--- src/rtl/v_issue_seq_pkg.sv ---
// v_issue_seq_pkg: shared vector types, decode constants and element-size lookup
package v_issue_seq_pkg;
  localparam int VLEN = 512;
  localparam int DATA_W = 64;
  localparam int VL_W = 7;
  localparam int BEAT_W = 3;
  typedef enum logic [1:0] {UNIT_ALU, UNIT_RED, UNIT_SLDU, UNIT_LSU} unit_e;
  typedef enum logic {IDLE, ISSUE} state_e;
  typedef enum logic [1:0] {SEW8, SEW16, SEW32, SEW64} vsew_e;
  typedef enum logic [6:0] {
    OP_LOAD_FP  = 7'b0000111,
    OP_STORE_FP = 7'b0100111,
    OP_V        = 7'b1010111
  } opcode_e;
  typedef enum logic [2:0] {
    OPI_VV, OPF_VV, OPM_VV, OPI_VI, OPI_VX, OPF_VF, OPM_VX, OPC_CFG
  } funct3_e;
  typedef enum logic [5:0] {
    F6_VADD   = 6'b000000, F6_VSUB  = 6'b000010, F6_VMIN  = 6'b000101,
    F6_VMAX   = 6'b000111, F6_VAND  = 6'b001001, F6_VOR   = 6'b001010,
    F6_VXOR   = 6'b001011, F6_VSLL  = 6'b100101, F6_VSRL  = 6'b101000,
    F6_VSRA   = 6'b101001, F6_VMERGE = 6'b010111, F6_VMSEQ = 6'b011000,
    F6_VMSNE  = 6'b011001, F6_VMSLT = 6'b011011, F6_VMSLE = 6'b011101,
    F6_VMSGT  = 6'b011111
  } funct6_alu_e;
  typedef enum logic [5:0] {F6_VREDSUM = 6'b000000, F6_VREDMAX = 6'b000111} funct6_red_e;
  typedef enum logic [5:0] {
    F6_VSLIDEUP = 6'b001110, F6_VSLIDEDOWN = 6'b001111,
    F6_VSLIDE_X2E = 6'b101110, F6_VSLIDE_X2F = 6'b101111
  } funct6_sldu_e;
  function automatic logic [2:0] esz(input logic [1:0] vsew);
    return vsew == SEW8 ? 3'd1 : vsew == SEW16 ? 3'd2 : vsew == SEW32 ? 3'd4 : 3'd0;
  endfunction
endpackage

--- src/rtl/v_issue_decode.sv ---
// v_issue_decode: combinational legality check and execution-unit classification
module v_issue_decode
  import v_issue_seq_pkg::*;
(
  input  logic [6:0] opcode_i,
  input  logic [2:0] funct3_i,
  input  logic [5:0] funct6_i,
  input  logic [1:0] vsew_i,
  output logic       legal_o,
  output unit_e      unit_o
);
  logic w_ls, w_v, w_red, w_sldu, w_alu;
  always_comb begin
    w_ls   = opcode_i inside {OP_LOAD_FP, OP_STORE_FP};
    w_v    = opcode_i == OP_V;
    w_red  = w_v && funct3_i == OPM_VV && funct6_i inside {F6_VREDSUM, F6_VREDMAX};
    w_sldu = w_v && funct3_i inside {OPI_VX, OPI_VI, OPM_VX} &&
             funct6_i inside {F6_VSLIDEUP, F6_VSLIDEDOWN, F6_VSLIDE_X2E, F6_VSLIDE_X2F};
    w_alu  = w_v && funct3_i inside {OPI_VV, OPI_VX, OPI_VI} &&
             funct6_i inside {F6_VADD, F6_VSUB, F6_VMIN, F6_VMAX, F6_VAND, F6_VOR, F6_VXOR,
                              F6_VSLL, F6_VSRL, F6_VSRA, F6_VMERGE, F6_VMSEQ, F6_VMSNE,
                              F6_VMSLT, F6_VMSLE, F6_VMSGT};
    legal_o = vsew_i != SEW64 && (w_ls || w_red || w_sldu || w_alu);
    unit_o  = w_ls ? UNIT_LSU : w_red ? UNIT_RED : w_sldu ? UNIT_SLDU : UNIT_ALU;
  end
endmodule

--- src/rtl/v_issue_seq.sv ---
// v_issue_seq: splits one vector instruction into byte-enabled DATA_W beats for its execution unit
module v_issue_seq
  import v_issue_seq_pkg::*;
#(
  parameter int VLEN_P   = VLEN,
  parameter int DATA_W_P = DATA_W,
  parameter int VL_W_P   = VL_W,
  parameter int BEAT_W_P = BEAT_W
) (
  input  logic                    clk,
  input  logic                    nrst,
  input  logic [31:0]             instr_i,
  input  logic                    instr_valid_i,
  output logic                    instr_ready_o,
  input  logic [31:0]             rs1_data_i,
  input  logic [VL_W_P-1:0]       vl_i,
  input  logic [1:0]              vsew_i,
  output logic                    uop_valid_o,
  input  logic                    uop_ready_i,
  output logic [1:0]              uop_unit_o,
  output logic [5:0]              uop_funct6_o,
  output logic [2:0]              uop_funct3_o,
  output logic [4:0]              uop_vd_o,
  output logic [4:0]              uop_vs1_o,
  output logic [4:0]              uop_vs2_o,
  output logic                    uop_vm_o,
  output logic [1:0]              uop_sew_o,
  output logic [31:0]             uop_scalar_o,
  output logic [BEAT_W_P-1:0]     uop_beat_o,
  output logic                    uop_first_o,
  output logic                    uop_last_o,
  output logic [DATA_W_P/8-1:0]   uop_byte_en_o,
  output logic                    busy_o,
  output logic                    done_o,
  output logic                    illegal_o
);
  localparam int BYTES = DATA_W_P / 8;
  localparam int VBYTES = VLEN_P / 8;
  localparam int TW = $clog2(VBYTES + 1);
  localparam int PW = VL_W_P + 3;
  state_e r_state, w_next;
  unit_e r_unit, w_unit;
  logic w_legal, w_accept, w_go, w_issue, w_last, w_fin, w_step;
  logic [PW-1:0] w_prod;
  logic [TW-1:0] w_total, r_rem;
  logic [31:0] w_scalar, r_scalar;
  logic [5:0] r_f6;
  logic [2:0] r_f3;
  logic [4:0] r_vd, r_vs1, r_vs2;
  logic [1:0] r_sew;
  logic [BEAT_W_P-1:0] r_beat;
  logic r_vm, r_done, r_illegal;
  v_issue_decode u_dec (
    .opcode_i (instr_i[6:0]),
    .funct3_i (instr_i[14:12]),
    .funct6_i (instr_i[31:26]),
    .vsew_i   (vsew_i),
    .legal_o  (w_legal),
    .unit_o   (w_unit)
  );
  // r_rem counts bytes still to issue, so the tail mask and last flag need no beat-count divide
  always_comb begin
    w_prod   = PW'(vl_i) * PW'(esz(vsew_i));
    w_total  = w_prod > PW'(VBYTES) ? TW'(VBYTES) : w_prod[TW-1:0];
    w_scalar = (instr_i[6:0] == OP_V && instr_i[14:12] == OPI_VI) ?
               {{27{instr_i[19]}}, instr_i[19:15]} : rs1_data_i;
    w_issue  = r_state == ISSUE;
    w_accept = instr_valid_i && !w_issue;
    w_go     = w_accept && w_legal && w_total != '0;
    w_last   = r_rem <= TW'(BYTES);
    w_fin    = w_issue && uop_ready_i && w_last;
    w_step   = w_issue && uop_ready_i && !w_last;
    w_next   = w_issue ? (w_fin ? IDLE : ISSUE) : (w_go ? ISSUE : IDLE);
  end
  always_ff @(posedge clk or negedge nrst) begin
    if (!nrst) begin
      r_state   <= IDLE;
      r_unit    <= UNIT_ALU;
      r_f6      <= '0;
      r_f3      <= '0;
      r_vd      <= '0;
      r_vs1     <= '0;
      r_vs2     <= '0;
      r_vm      <= 1'b0;
      r_sew     <= '0;
      r_scalar  <= '0;
      r_beat    <= '0;
      r_rem     <= '0;
      r_done    <= 1'b0;
      r_illegal <= 1'b0;
    end else begin
      r_state   <= w_next;
      r_done    <= (w_accept && w_legal && w_total == '0) || w_fin;
      r_illegal <= w_accept && !w_legal;
      if (w_go) begin
        r_unit   <= w_unit;
        r_f6     <= instr_i[31:26];
        r_f3     <= instr_i[14:12];
        r_vd     <= instr_i[11:7];
        r_vs1    <= instr_i[19:15];
        r_vs2    <= instr_i[24:20];
        r_vm     <= instr_i[25];
        r_sew    <= vsew_i;
        r_scalar <= w_scalar;
        r_beat   <= '0;
        r_rem    <= w_total;
      end else if (w_step) begin
        r_beat <= r_beat + BEAT_W_P'(1);
        r_rem  <= r_rem - TW'(BYTES);
      end
    end
  end
  assign instr_ready_o = !w_issue;
  assign busy_o        = w_issue;
  assign uop_valid_o   = w_issue;
  assign done_o        = r_done;
  assign illegal_o     = r_illegal;
  assign uop_unit_o    = r_unit;
  assign uop_funct6_o  = r_f6;
  assign uop_funct3_o  = r_f3;
  assign uop_vd_o      = r_vd;
  assign uop_vs1_o     = r_vs1;
  assign uop_vs2_o     = r_vs2;
  assign uop_vm_o      = r_vm;
  assign uop_sew_o     = r_sew;
  assign uop_scalar_o  = r_scalar;
  assign uop_beat_o    = r_beat;
  assign uop_first_o   = w_issue && r_beat == '0;
  assign uop_last_o    = w_issue && w_last;
  assign uop_byte_en_o = !w_issue ? '0 :
                         r_rem >= TW'(BYTES) ? '1 : ~({BYTES{1'b1}} << r_rem[$clog2(BYTES)-1:0]);
endmodule

--- config.mk ---
export PLATFORM = ihp-sg13g2
export DESIGN_NAME = v_issue_seq
export DESIGN_NICKNAME = d
export VERILOG_FILES = /design/src/rtl/v_issue_seq_pkg.sv /design/src/rtl/v_issue_decode.sv /design/src/rtl/v_issue_seq.sv
export SDC_FILE = /design/constraint.sdc
export NUM_CORES = 1
export LEC_CHECK = 0
export BUFFER_PORTS_ARGS = -buffer_cell sg13g2_buf_2
export CELL_PAD_IN_SITES_DETAIL_PLACEMENT = 1
export CELL_PAD_IN_SITES_GLOBAL_PLACEMENT = 1
export CORE_UTILIZATION = 30
export CTS_CLUSTER_DIAMETER = 50
export DETAILED_ROUTE_END_ITERATION = 6
export PLACE_DENSITY_LB_ADDON = 0.1
export SYNTH_ARGS = -nofsm -noshare
export SYNTH_HDL_FRONTEND = slang
export SYNTH_HIERARCHICAL = 1
export SYNTH_SLANG_ARGS = --single-unit
--- constraint.sdc ---
create_clock -name clk -period 2.1 [get_ports clk]
set_input_delay 0.63 -clock clk [delete_from_list [all_inputs] [get_ports clk]]
set_output_delay 0.63 -clock clk [all_outputs]
set_load 0.005 [all_outputs]
--- ihp-sg13g2_excerpts/config.mk ---
# Excerpt of ihp-sg13g2/config.mk
# The design's config.mk overrides what is set with ?=.
export DONT_USE_CELLS += \
sg13g2_lgcp_1 \
sg13g2_sighold \
sg13g2_slgcp_1 \
sg13g2_dfrbp_2
export IO_PLACER_V ?= Metal2
export IO_PLACER_H ?= Metal3
export MIN_ROUTING_LAYER    ?= Metal2
export MAX_ROUTING_LAYER    ?= Metal5
--- ihp-sg13g2_excerpts/tech.lef ---
# Excerpt of ihp-sg13g2/lef/sg13g2_tech.lef
LAYER Metal1
  TYPE ROUTING ;
  DIRECTION HORIZONTAL ;
  PITCH 0.42 ;
  WIDTH 0.16 ;
END Metal1
LAYER Metal2
  TYPE ROUTING ;
  DIRECTION VERTICAL ;
  PITCH 0.48 ;
  WIDTH 0.20 ;
END Metal2
LAYER Metal3
  TYPE ROUTING ;
  DIRECTION HORIZONTAL ;
  PITCH 0.42 ;
  WIDTH 0.20 ;
END Metal3
LAYER Metal4
  TYPE ROUTING ;
  DIRECTION VERTICAL ;
  PITCH 0.48 ;
  WIDTH 0.20 ;
END Metal4
LAYER Metal5
  TYPE ROUTING ;
  DIRECTION HORIZONTAL ;
  PITCH 0.42 ;
  WIDTH 0.20 ;
END Metal5
# Excerpt of ihp-sg13g2/lef/sg13g2_stdcell.lef
SITE CoreSite
  CLASS CORE ;
  SIZE 0.48 BY 3.78 ;
END CoreSite
--- ihp-sg13g2_excerpts/setRC.tcl ---
# Excerpt of ihp-sg13g2/setRC.tcl
# Resistance in kohm and capacitance in pF, per um of wire. Final timing uses extracted values instead.
set_layer_rc -layer Metal2 -resistance 2.53519E-03 -capacitance 1.69121E-04
set_layer_rc -layer Metal3 -resistance 1.54329E-03 -capacitance 1.82832E-04
set_layer_rc -layer Metal4 -resistance 6.31424E-04 -capacitance 1.66454E-04
set_layer_rc -layer Metal5 -resistance 6.84051E-04 -capacitance 8.57431E-05
set_wire_rc -signal -resistance 2.07259E-03 -capacitance 1.73072E-04
set_wire_rc -clock -resistance 2.48603E-03 -capacitance 1.44812E-04
--- ihp-sg13g2_excerpts/cells.lib ---
/* Parts of the Liberty data used for synthesis and timing (excerpt, values as in the source).
   Cells: for some kinds of gate, the type with the most instances after synthesis of run 1. It also
   covers part of the worst setup path after synthesis of run 1. Delay tables are given for some
   arcs of that path. Everything else is left out. */
/* ihp-sg13g2/lib/sg13g2_stdcell_typ_1p20V_25C.lib */
library (sg13g2_stdcell_typ_1p20V_25C) {
  delay_model : table_lookup;
  capacitive_load_unit (1,pf);
  leakage_power_unit : "1pW";
  time_unit : "1ns";
  voltage_unit : "1V";
  nom_temperature : 25;
  nom_voltage : 1.2;
  operating_conditions (sg13g2_stdcell_typ_1p20V_25C) {
    process : 1;
    temperature : 25;
    voltage : 1.2;
  }
  lu_table_template (TIMING_DELAY_7x7ds1) {
    variable_1 : input_net_transition;
    variable_2 : total_output_net_capacitance;
  }
  cell (sg13g2_a21o_1) {
    area : 12.7008;
    cell_leakage_power : 158.296;
    pin (X) {
      direction : "output";
      function : "((A1*A2)+B1)";
      max_capacitance : 0.3;
    }
    pin (A1) {
      direction : "input";
      capacitance : 0.00271758;
    }
    pin (A2) {
      direction : "input";
      capacitance : 0.00280734;
    }
    pin (B1) {
      direction : "input";
      capacitance : 0.00263163;
    }
  }
  cell (sg13g2_dfrbpq_1) {
    area : 48.9888;
    cell_leakage_power : 510.516;
    pin (Q) {
      direction : "output";
      function : "IQ";
      max_capacitance : 0.3;
    }
    pin (CLK) {
      direction : "input";
      capacitance : 0.00276968;
    }
    pin (D) {
      direction : "input";
      capacitance : 0.00141962;
    }
    pin (RESET_B) {
      direction : "input";
      capacitance : 0.00508666;
    }
    ff (IQ,IQN) {
      clear : "RESET_B'";
      clocked_on : "CLK";
      next_state : "D";
    }
  }
  cell (sg13g2_mux2_1) {
    area : 18.144;
    cell_leakage_power : 246.339;
    pin (X) {
      direction : "output";
      function : "(!S*A0)+(S*A1)";
      max_capacitance : 0.3;
    }
    pin (A0) {
      direction : "input";
      capacitance : 0.00278055;
    }
    pin (A1) {
      direction : "input";
      capacitance : 0.00288461;
    }
    pin (S) {
      direction : "input";
      capacitance : 0.00505031;
    }
  }
  cell (sg13g2_nand4_1) {
    area : 10.8864;
    pin (Y) {
      direction : "output";
      function : "!(A*B*C*D)";
      max_capacitance : 0.3;
      timing () {
        related_pin : "D";
        timing_sense : negative_unate;
        timing_type : combinational;
        cell_fall (TIMING_DELAY_7x7ds1) {
          index_1 ("0.0186, 0.0966, 0.174, 0.3294, 0.6408, 1.263, 2.5074");
          index_2 ("0.001, 0.0234, 0.039, 0.0648, 0.108, 0.18, 0.3");
          values ( \
            "0.0829563, 0.26089, 0.383439, 0.585524, 0.924268, 1.4886, 2.429", \
            "0.108794, 0.289985, 0.412895, 0.615797, 0.954387, 1.51909, 2.45905", \
            "0.1265, 0.313436, 0.436884, 0.639755, 0.978807, 1.54337, 2.48389", \
            "0.15249, 0.354015, 0.480567, 0.684932, 1.02435, 1.58912, 2.53059", \
            "0.187634, 0.422377, 0.557601, 0.77073, 1.11463, 1.68012, 2.62139", \
            "0.228723, 0.531543, 0.685669, 0.918641, 1.28188, 1.86062, 2.80524", \
            "0.284925, 0.693449, 0.885356, 1.15815, 1.56272, 2.18255, 3.1595" \
          );
        }
      }
    }
    pin (A) {
      direction : "input";
      capacitance : 0.00287103;
    }
    pin (B) {
      direction : "input";
      capacitance : 0.00301034;
    }
    pin (C) {
      direction : "input";
      capacitance : 0.00302907;
    }
    pin (D) {
      direction : "input";
      capacitance : 0.00299934;
    }
  }
  cell (sg13g2_nor2_1) {
    area : 7.2576;
    cell_leakage_power : 82.9235;
    pin (Y) {
      direction : "output";
      function : "!(A+B)";
      max_capacitance : 0.3;
    }
    pin (A) {
      direction : "input";
      capacitance : 0.00304068;
    }
    pin (B) {
      direction : "input";
      capacitance : 0.00291906;
    }
  }
  cell (sg13g2_nor4_2) {
    area : 21.7728;
    pin (Y) {
      direction : "output";
      function : "!(A+B+C+D)";
      max_capacitance : 0.6;
      timing () {
        related_pin : "A";
        timing_sense : negative_unate;
        timing_type : combinational;
        cell_rise (TIMING_DELAY_7x7ds1) {
          index_1 ("0.0186, 0.0966, 0.174, 0.3294, 0.6408, 1.263, 2.5074");
          index_2 ("0.001, 0.0468, 0.078, 0.1296, 0.216, 0.36, 0.6");
          values ( \
            "0.111204, 0.386114, 0.570494, 0.875226, 1.38517, 2.23498, 3.65122", \
            "0.13666, 0.41212, 0.597162, 0.9026, 1.41326, 2.26325, 3.67965", \
            "0.153314, 0.431654, 0.616906, 0.92241, 1.43355, 2.28362, 3.69974", \
            "0.175937, 0.465974, 0.651832, 0.95763, 1.47227, 2.31937, 3.73643", \
            "0.202236, 0.523651, 0.715443, 1.02435, 1.53574, 2.3867, 3.80406", \
            "0.226634, 0.61119, 0.819002, 1.14323, 1.66535, 2.51877, 3.93516", \
            "0.251214, 0.738489, 0.981652, 1.3404, 1.89618, 2.77534, 4.20275" \
          );
        }
      }
    }
    pin (A) {
      direction : "input";
      capacitance : 0.00575888;
    }
    pin (B) {
      direction : "input";
      capacitance : 0.00571716;
    }
    pin (C) {
      direction : "input";
      capacitance : 0.00567206;
    }
    pin (D) {
      direction : "input";
      capacitance : 0.00553397;
    }
  }
}
-- Cells and area after synthesis of run 1, for the excerpt's cell types
- cells by type (library cell ; number ; total area (µm²)):
    dfrbpq_1 ; 74 ; 3625.2
    mux2_1 ; 72 ; 1306.4
    a21o_1 ; 32 ; 406.4
    nor2_1 ; 19 ; 137.9
    nand4_1 ; 4 ; 43.5
    nor4_2 ; 1 ; 21.8
    other types (32) ; 140 ; 1460.5
    total ; 342 ; 7001.7

-- Cell delays on the worst setup path before layout of run 1
No wires, ideal clock.
- path kind: input -> register
- arrival at the input port: 0.6300 ns
- arc by arc (library cell ; timing arc ; transitions ; input transition (ns) ; load (pF) ; cell delay (ns)):
    inv_2 ; A to Y ; fall to rise ; 0.0000 ; 0.0031 ; 0.0169
    nand4_1 ; D to Y ; rise to fall ; 0.0106 ; 0.0173 ; 0.2098
    nor4_2 ; A to Y ; fall to rise ; 0.2204 ; 0.0053 ; 0.1866
    nor3_1 ; C to Y ; rise to fall ; 0.1162 ; 0.0030 ; 0.0573
    a22oi_1 ; B2 to Y ; fall to rise ; 0.0434 ; 0.0116 ; 0.1214
    nand2_2 ; A to Y ; rise to fall ; 0.1375 ; 0.0298 ; 0.1391
    nand2b_2 ; A_N to Y ; fall to fall ; 0.1146 ; 0.0226 ; 0.1778
    buf_2 ; A to X ; fall to fall ; 0.0860 ; 0.0435 ; 0.1505
    a221oi_1 ; B2 to Y ; fall to rise ; 0.0778 ; 0.0014 ; 0.1330
- arrival: 1.8224 ns
- required time: 1.9614 ns
- setup slack: 0.1390 ns

==> impl_metrics.toml, run 1 <==
[synth]
post_synth.cell_area_avg_sq_um = 20.5
ys_warn_count = 4
synth_cells = 342
synthTopCellsByCount = "dfrbpq_1, mux2_1, a21o_1"
synth_top_area_share_pct = 51.8
netlist_top_cells_area = "dfrbpq_1, mux2_1, a21o_1, a21oi_1, o21ai_1"
syn-cell-area_sq_um = 7000
synth.net_count = 419
post-synth-top-count-cell = "dfrbpq_1"
ys_seq_elements = 74
seq_area_frac_synth_pct = 51.8
ys.flop_type = "dfrbpq_1"
synth_top_cell_by_area = "dfrbpq_1"
synth_cell_type_count = 38

[floorplan]
ioPinCount = 156
tap_cells = 0
die-area_sq_um = 35300
start_util_pct = 30.4
dieWidth_um = 188
core-area_sq_um = 23000
rows = 40
die_h_um = 188

[cts]
root_buffer = "buf_8"
cts_hold_buf = 0
htreeDepth = 4
post-cts-setup-buffer-count = 0
clk_transition_reported_paths_ns = 0.03
cts_buffers = 17
clock_latency_ns = 0.29
cts.sinks = 74
clockBufferDepth = 2
ctsResizeCount = 0
cts_tree = "built"

[pwr]
vdd_drop_max_mv = 2.22
p_leak_nw = 876
power_per_cell_area_nw_per_um2 = 458

[placement]
hpwl_um = 14100
gp_congestion = 0.550
dpl_worst_slack_ns = -0.0466
portBuffers = 155

[critical_path]
start_kind = "primary input"
ff2ff_path_depth = 7
end_kind = "register"
crit_arrival_ns = 1.98
r2r_start = "busy_o$_DFF_PN0_"
cp.required_ns = 2.27
worstPathMaxFanout = 8
rr_endpoint = "uop_scalar_o[17]$_DFFE_PN0P_"
rrSetupSlack_ns = 0.79
worst-setup-path-type = "in -> reg"

[sta]
fmax_mhz = 551
period_share_pct = 86.4
rsz0062_at_grt = "false"
finalSetupViolCount = 0
fin_crit_ns = 1.82
setup_ws_ns = 0.285
finalHoldViolations = 0
timing.slew.headroom_pct = 86.7
finClkSkew_ns = 0.00417
drv_slew = 0
drv_fanout = 1
hold_ws_ns = 0.314
tightest_slew_ns = 0.333
setup-tns-final_ns = 0

[drt]
wl_metal2_um = 8740
route.metal4.wl_um = 40
route.metal3.wl_um = 8160
post_drt_wl_per_cell_um = 30.5
initialDrtViolationCount = 122
drtPass1Iterations = 4
wl_um = 16900
antenna_left = 0
drc = 0
num_vias = 3093
viasPerCell = 5.57

[layout]
n_antenna_cell = 0
syn_to_final_growth_pct = 34.9
multi_input_area_sq_um = 3000
n_fill_cell = 1559
drive_gt1_share_pct = 36.2
ff_latch_area_sq_um = 3630
fin_nets = 628

[flow_run]
cap_violations = 0

[worst_hold_path]
min_path_cells = 1
hold_class = "reg -> reg"
hp-start = "uop_funct3_o[1]$_DFFE_PN0P_"
hold_end = "uop_funct3_o[1]$_DFFE_PN0P_"

[run_status]
violations = "max-fanout violations"
outcome = "finished, violations left"

[grt]
grtUsageTotal_pct = 6.54
grt_pass1_vias = 3640
antenna_found_initial = 0
grt_max_degree = 17
grt_pass1_wl_um = 26100
grt_overflow_total = 0
registers in the layout, indices dropped and copies added, names as in the netlist:
signal / cells
busy_o: 1
done_o: 1
illegal_o: 1
r_rem: 7
uop_beat_o: 3
uop_funct3_o: 3
uop_funct6_o: 6
uop_scalar_o: 32
uop_sew_o: 2
uop_unit_o: 2
uop_vd_o: 5
uop_vm_o: 1
uop_vs1_o: 5
uop_vs2_o: 5
layout make-up:
cell class | instances | share of cell area (%)
timing repair buffer | 209 | 20.8
inverter | 12 | 0.711
sequential | 74 | 38.4
multi-input combinational | 237 | 31.8
clock buffer | 17 | 7.94
clock inverter | 6 | 0.346
layer usage:
layer,vias to the layer above,GRT usage [%],part of all wire [%]
Metal5,-,0,0
Metal4,0,0,0.24
Metal3,13,11.4,48
Metal2,1384,15.1,52
Metal1,1696,-,-
cells by family (layout without fill, tap and decap cells):
group,Yosys count,after routing,share of synthesized area (%)
and+or+nand+nor,89,89,12.1
DFF,74,74,51.8
AOI/OAI and AO/OA,72,72,11.3
muxes,72,72,18.7
buffers and inverters,31,244,5.34
xor gates and xnor gates,4,4,0.829
worst max-delay path, cell delays in order:
cell,delay [ns]
buf_2,0.07
nor4_1,0.20
nand3b_1,0.13
nor3_1,0.13
nor3_1,0.07
a22oi_1,0.12
nand2_2,0.09
nor2_2,0.12
buf_8,0.13
buf_1,0.12
mux2_1,0.18
report_power, final:
part	switching (mW)	internal [mW]
Clock	0.477	1.15
Combinational	0.190	0.269
Sequential	0.0834	2.16
placed cells by master, fill, tap and decap left out, types with 4 or more instances in the layout:
master      n
buf_2     163
dfrbpq_1   74
mux2_1     72
buf_1      35
a21o_1     32
nor2_1     19
a21oi_1    18
inv_1      17
o21ai_1    16
buf_16     16
nor2b_1    12
nand2_1    10
buf_8       9
nor3_1      8
and2_1      4
nand3_1     4
nor4_1      4
nand4_1     4
nand3b_1    4
how the worst max path moves through the flow:
stage | cells past startpoint | endpoint | from
6_report | 11 | uop_scalar_o[17]$_DFFE_PN0P_ | instr_i[29]
2_1_floorplan | 9 | r_rem[4]$_DFFE_PN0P_ | instr_i[3]
3_5_place_dp | 11 | uop_scalar_o[17]$_DFFE_PN0P_ | instr_i[29]
5_1_grt | 11 | uop_scalar_o[5]$_DFFE_PN0P_ | instr_i[29]
3_3_place_gp | 11 | uop_scalar_o[26]$_DFFE_PN0P_ | instr_i[29]
4_1_cts | 11 | uop_scalar_o[17]$_DFFE_PN0P_ | instr_i[29]
metrics by stage:
| step | total power [mW] | instances | instance area [sq um] | utilization [%] |
|---|---|---|---|---|
| floorplan | 2.46 | 342 | 7000 | - |
| global placement | 2.73 | 532 | 8660 | 37.6 |
| detailed placement | 2.73 | 532 | 8660 | 37.6 |
| CTS | 4.38 | 555 | 9440 | 41.0 |
| global route | 4.49 | 555 | 9440 | 41.0 |
| finish | 4.33 | 555 | 9440 | 41.0 |
(Power assumes the default switching activity.)
==> inputs of run 2 (changes only) <==
CTS_BUF_LIST = sg13g2_buf_16   (was not set)
==> run 2 against run 1 <==
The run still ends with max-fanout violations unresolved. Maximum frequency decreased by 4.1%. Sequential power about the same. Die area unchanged. Global-route usage about the same. Sequential share of layout area down 0.088 points. First-iteration DRC count fell by 11%. Register-to-register slack hardly changed. Wire length is essentially flat. Critical path type unchanged.
==> impl_metrics.toml, run 2 (same netlist as run 1, synthesis figures left out) <==
[floorplan]
core-area_sq_um = 23000
ioPinCount = 156
rows = 40
die_h_um = 188
tap_cells = 0
dieWidth_um = 188
start_util_pct = 30.4
die-area_sq_um = 35300

[layout]
drive_gt1_share_pct = 36.2
largest_reg_flops = 32
fin_nets = 628
finalNonFillerCells = 555
most-common-layout-cells = "buf_2, dfrbpq_1, mux2_1, buf_1, a21o_1"
final_common_cell = "buf_2"
n_antenna_cell = 0
syn_to_final_growth_pct = 35.2

[cts]
cts_tree = "built"
cts_buffers = 17
clk_transition_reported_paths_ns = 0.02
clockBufferDepth = 2
ctsResizeCount = 0
cts.sinks = 74
clock_latency_ns = 0.21
root_buffer = "buf_16"
cts_hold_buf = 0
post-cts-setup-buffer-count = 0
htreeDepth = 4

[critical_path]
path_common_cell = "nor3_1"
max_stage_delay_ns = 0.20
slowest_stage = "nor4_1"
end_kind = "register"
worst-setup-path-type = "in -> reg"
start_kind = "primary input"
cp.required_ns = 2.19
worstSetupStartpoint = "instr_i[29]"
critical_path.cell_chain = "buf_2 -> nor4_1 -> nand3b_1 -> nor3_1 -> nor3_1 -> a22oi_1 -> nand2_2 -> nor2_2 -> buf_8 -> buf_1 -> mux2_1"
rrSetupSlack_ns = 0.80
r2r_start = "busy_o$_DFF_PN0_"
crit_arrival_ns = 1.98
worstPathMaxFanout = 8

[run_status]
outcome = "finished, violations left"
violations = "max-fanout violations"

[sta]
tightest_slew_ns = 0.334
hold_ws_ns = 0.314
drv_slew = 0
rsz0062_at_grt = "false"
finalHoldViolations = 0
fmax_mhz = 528
period_share_pct = 90.1
fin_crit_ns = 1.89
drv_fanout = 1
finClkSkew_ns = 0.00355
finalSetupViolCount = 0
timing.slew.headroom_pct = 86.7

[flow_run]
cap_violations = 0

[placement]
gp_congestion = 0.550
hpwl_um = 14100
dp.cells = 532
portBuffers = 155

[drt]
num_vias = 3110
drtPass1Iterations = 4
post_drt_wl_per_cell_um = 30.5
viasPerCell = 5.60
initialDrtViolationCount = 109
drc = 0
antenna_left = 0
wl_um = 16900

[pwr]
vdd_drop_max_mv = 1.93
p_leak_nw = 875
power_per_cell_area_nw_per_um2 = 460

[grt]
grtUsageTotal_pct = 6.53
grt_overflow_total = 0
grt_pass1_vias = 3640
antenna_found_initial = 0
grt_pass1_wl_um = 26100
grt_max_degree = 17

[worst_hold_path]
hp-start = "uop_funct3_o[1]$_DFFE_PN0P_"
hold_class = "reg -> reg"
[run 2: worst max-delay path: cells and delay by family]
| family | cells | cell delay (ns) |
|---|---|---|
| and+or+nand+nor | 6 | 0.74 |
| muxes | 1 | 0.18 |
| AOI/OAI and AO/OA | 1 | 0.12 |
| buffers and inverters | 3 | 0.32 |
[run 2: final cells by class]
type,count,area [sq um]
clock buffers,17,771
fillers,1558,13500
flip-flops and latches,74,3630
repair buffers,209,1970
multi-input cells,237,3000
clock inverters,6,32.7
inverters,12,67.1
[run 2: layer usage]
layer   routed length [um]  global-route usage, %  up-vias
Metal4                  46                      0        0
Metal5                   0                      0        -
Metal3                8180                   11.4       11
Metal1                   -                      -     1695
Metal2                8710                   15.1     1404
[run 2: path summary, 6_finish.rpt]
| check | to | cells after the start |
|---|---|---|
| max in group asynchronous | uop_vd_o[3]$_DFFE_PN0P_ | 3 |
| max reg2reg | uop_scalar_o[17]$_DFFE_PN0P_ | 7 |
| min reg2reg | uop_funct3_o[1]$_DFFE_PN0P_ | 1 |
| min in group asynchronous | uop_scalar_o[27]$_DFFE_PN0P_ | 1 |
| min | uop_funct3_o[1]$_DFFE_PN0P_ | 1 |
| max | uop_scalar_o[17]$_DFFE_PN0P_ | 11 |
[run 2: metrics by stage]
step	setup WS, ns	utilization, %	instance area, sq um	TNS [ns]	power [mW]
after floorplan	0.139	-	7000	0	2.46
after global placement	0.0113	37.6	8660	0	2.73
after detailed placement	-0.0466	37.6	8660	-0.462	2.73
after CTS	0.182	41.1	9460	0	4.41
after global routing	0.0180	41.1	9460	0	4.51
final	0.207	41.1	9460	0	4.36
[run 2: report_power, final]
| part | total, mW | internal, mW | switching [mW] |
|---|---|---|---|
| Clock | 1.65 | 1.17 | 0.476 |
| Combinational | 0.458 | 0.269 | 0.190 |
| Sequential | 2.25 | 2.16 | 0.0839 |
==> inputs of run 3 (changes only) <==
clock period = 1.7 ns   (was 2.1 ns; I/O delays follow)
==> run 3 against run 2 <==
The flow still finishes with violations (max-fanout violations). Clock power increased by 25%. Count of clock-buffer cells in the layout is the same. Via count grew 6.0%. Non-clock buffer count increased by 34. Sequential cell count unchanged. Setup slack got worse by 0.18 ns. Combinational power rose by 37%. Register-to-register slack got worse by 0.41 ns. Die area stayed put. Design area is 7.1% higher. Critical endpoint is now uop_vd_o[3]$_DFFE_PN0P_. Critical path depth rose by 1. Critical path type unchanged. Global-route usage rose by 0.35 points.
==> impl_metrics.toml, run 3 (same netlist as run 1, synthesis figures left out) <==
[critical_path]
path_delay_family = "simple AND/OR/NAND/NOR gates"
crit_arrival_ns = 1.76
path_buf_inv = 5
path_common_cell = "buf_4"
start_kind = "primary input"
slowest_stage = "nor4_2"
end_kind = "register"
max_stage_delay_ns = 0.18
cp.required_ns = 1.79
rrSetupSlack_ns = 0.39
worst-setup-path-type = "in -> reg"
ff2ff_path_depth = 6
critical_path.cell_chain = "buf_16 -> inv_4 -> nand4_1 -> buf_4 -> nor4_2 -> nor3_2 -> a22oi_1 -> nand2_2 -> nor2_2 -> buf_2 -> buf_4 -> mux2_1"
rr_endpoint = "uop_beat_o[2]$_DFFE_PN0P_"
r2r_start = "r_rem[1]$_DFFE_PN0P_"
worstPathMaxFanout = 7

[sta]
fmax_mhz = 599
finClkSkew_ns = 0.00557
rsz0062_at_grt = "true"
finalHoldViolations = 0
fin_crit_ns = 1.67
tightest_slew_ns = 0.327
timing.slew.headroom_pct = 87.0
finalSetupViolCount = 0
drv_slew = 0
drv_fanout = 1
period_share_pct = 98.1

[grt]
antenna_found_initial = 0
grt_overflow_total = 0
grt_pass1_wl_um = 27300
grtUsageTotal_pct = 6.88
grt_pass1_vias = 3767
grt_max_degree = 17

[cts]
clock_latency_ns = 0.21
root_buffer = "buf_16"
clk_transition_reported_paths_ns = 0.02
cts_buffers = 17
cts.sinks = 74
cts_tree = "built"
clockBufferDepth = 2
htreeDepth = 4

[run_status]
outcome = "finished, violations left"
violations = "max-fanout violations"

[drt]
drtPass1Iterations = 4
wl_um = 18300
drc = 0
initialDrtViolationCount = 155
viasPerCell = 5.60
post_drt_wl_per_cell_um = 31.1
num_vias = 3297
route.metal3.wl_um = 8770
route.metal4.wl_um = 116
wl_metal2_um = 9450
antenna_left = 0

[layout]
final_common_cell = "buf_2"
n_fill_cell = 1547
fin_nets = 662
syn_to_final_growth_pct = 44.8
multi_input_area_sq_um = 3060
drive_gt1_share_pct = 38.4
n_antenna_cell = 0
ff_latch_area_sq_um = 3630
most-common-layout-cells = "buf_2, dfrbpq_1, mux2_1, buf_1, a21o_1"
final_cell_area_sq_um = 10100
largest_reg_flops = 32
finalNonFillerCells = 589

[placement]
dp.cells = 564
hpwl_um = 14800
gp_congestion = 0.555
place_area_sq_um = 8980
portBuffers = 155

[floorplan]
core-area_sq_um = 23000
tap_cells = 0
die-area_sq_um = 35300
die_h_um = 188
start_util_pct = 30.4
dieWidth_um = 188
rows = 40
ioPinCount = 156

[worst_hold_path]
hp-start = "uop_scalar_o[16]$_DFFE_PN0P_"
min_path_cells = 1
hold_end = "uop_scalar_o[16]$_DFFE_PN0P_"
hold_class = "reg -> reg"

[pwr]
p_leak_nw = 838
power_per_cell_area_nw_per_um2 = 539
vdd_drop_max_mv = 5.38

[flow_run]
cap_violations = 0
-- run 3: cell count changes in the layout (fill, tap and decap cells not counted), sizes merged --
cell,before,now
buf,226,260
-- run 3: how the worst max path moves through the flow --
stage                                       end  slack, ns  cells past startpoint        start
floorplan             uop_unit_o[0]$_DFFE_PN0P_      -0.10                      9   instr_i[1]
detailed placement  uop_funct3_o[1]$_DFFE_PN0P_      -0.34                     11  instr_i[29]
global route            uop_vd_o[3]$_DFFE_PN0P_       -0.1                     11   instr_i[5]
global placement       uop_vs2_o[2]$_DFFE_PN0P_      -0.28                     12  instr_i[29]
CTS                 uop_funct6_o[5]$_DFFE_PN0P_      0.002                     12  instr_i[13]
finish                  uop_vd_o[3]$_DFFE_PN0P_       0.03                     12   instr_i[3]
-- run 3: layout make-up --
class	count	area share, %
repair buffers	243	25.4
clock buffers	17	7.61
clock inverters	6	0.322
flip-flops and latches	74	35.8
inverters	12	0.698
multi-input cells	237	30.2
-- run 3: per-stage QoR --
| stage | hold slack (ns) | utilization (%) | worst slack (ns) | power [mW] | TNS (ns) |
|---|---|---|---|---|---|
| 2_1_floorplan | 0.307 | - | -0.103 | 3.03 | -4.61 |
| 3_3_place_gp | 0.307 | 39.0 | -0.280 | 3.39 | -17.14 |
| 3_5_place_dp | 0.309 | 39.0 | -0.337 | 3.40 | -19.42 |
| 4_1_cts | 0.319 | 42.7 | 0.00161 | 5.49 | 0 |
| 5_1_grt | 0.326 | 44.1 | -0.0958 | 5.67 | -3.47 |
| 6_report | 0.314 | 44.1 | 0.0318 | 5.47 | 0 |
-- run 3: report_power, final --
part	total, mW	internal (mW)	switching [mW]
Clock	2.06	1.45	0.611
Sequential	2.78	2.67	0.103
Combinational	0.628	0.373	0.255
Total	5.47	4.50	0.970
-- run 3: worst reg2reg max path, stage delays in order, from the launching register on --
cell and delay (ns):
dfrbpq_1 0.26, or3_1 0.15, a21oi_1 0.14, nor2_1 0.31, nand3_1 0.16, xor2_1 0.12, nor2_1 0.05
-- run 3: what timing repair did --
item	in CTS	in global routing
pin swaps	5	6
hold buffers	0	0
setup buffers	1	1
endpoints found under the setup margin	64	68
resized for setup	5	29
-- run 3: layer usage --
metal / vias up / GRT usage [%] / share of wire [%]
Metal5: - / 0 / 0
Metal4: 0 / 0 / 0.63
Metal3: 12 / 11.9 / 48
Metal2: 1516 / 16.0 / 52
Metal1: 1769 / - / -
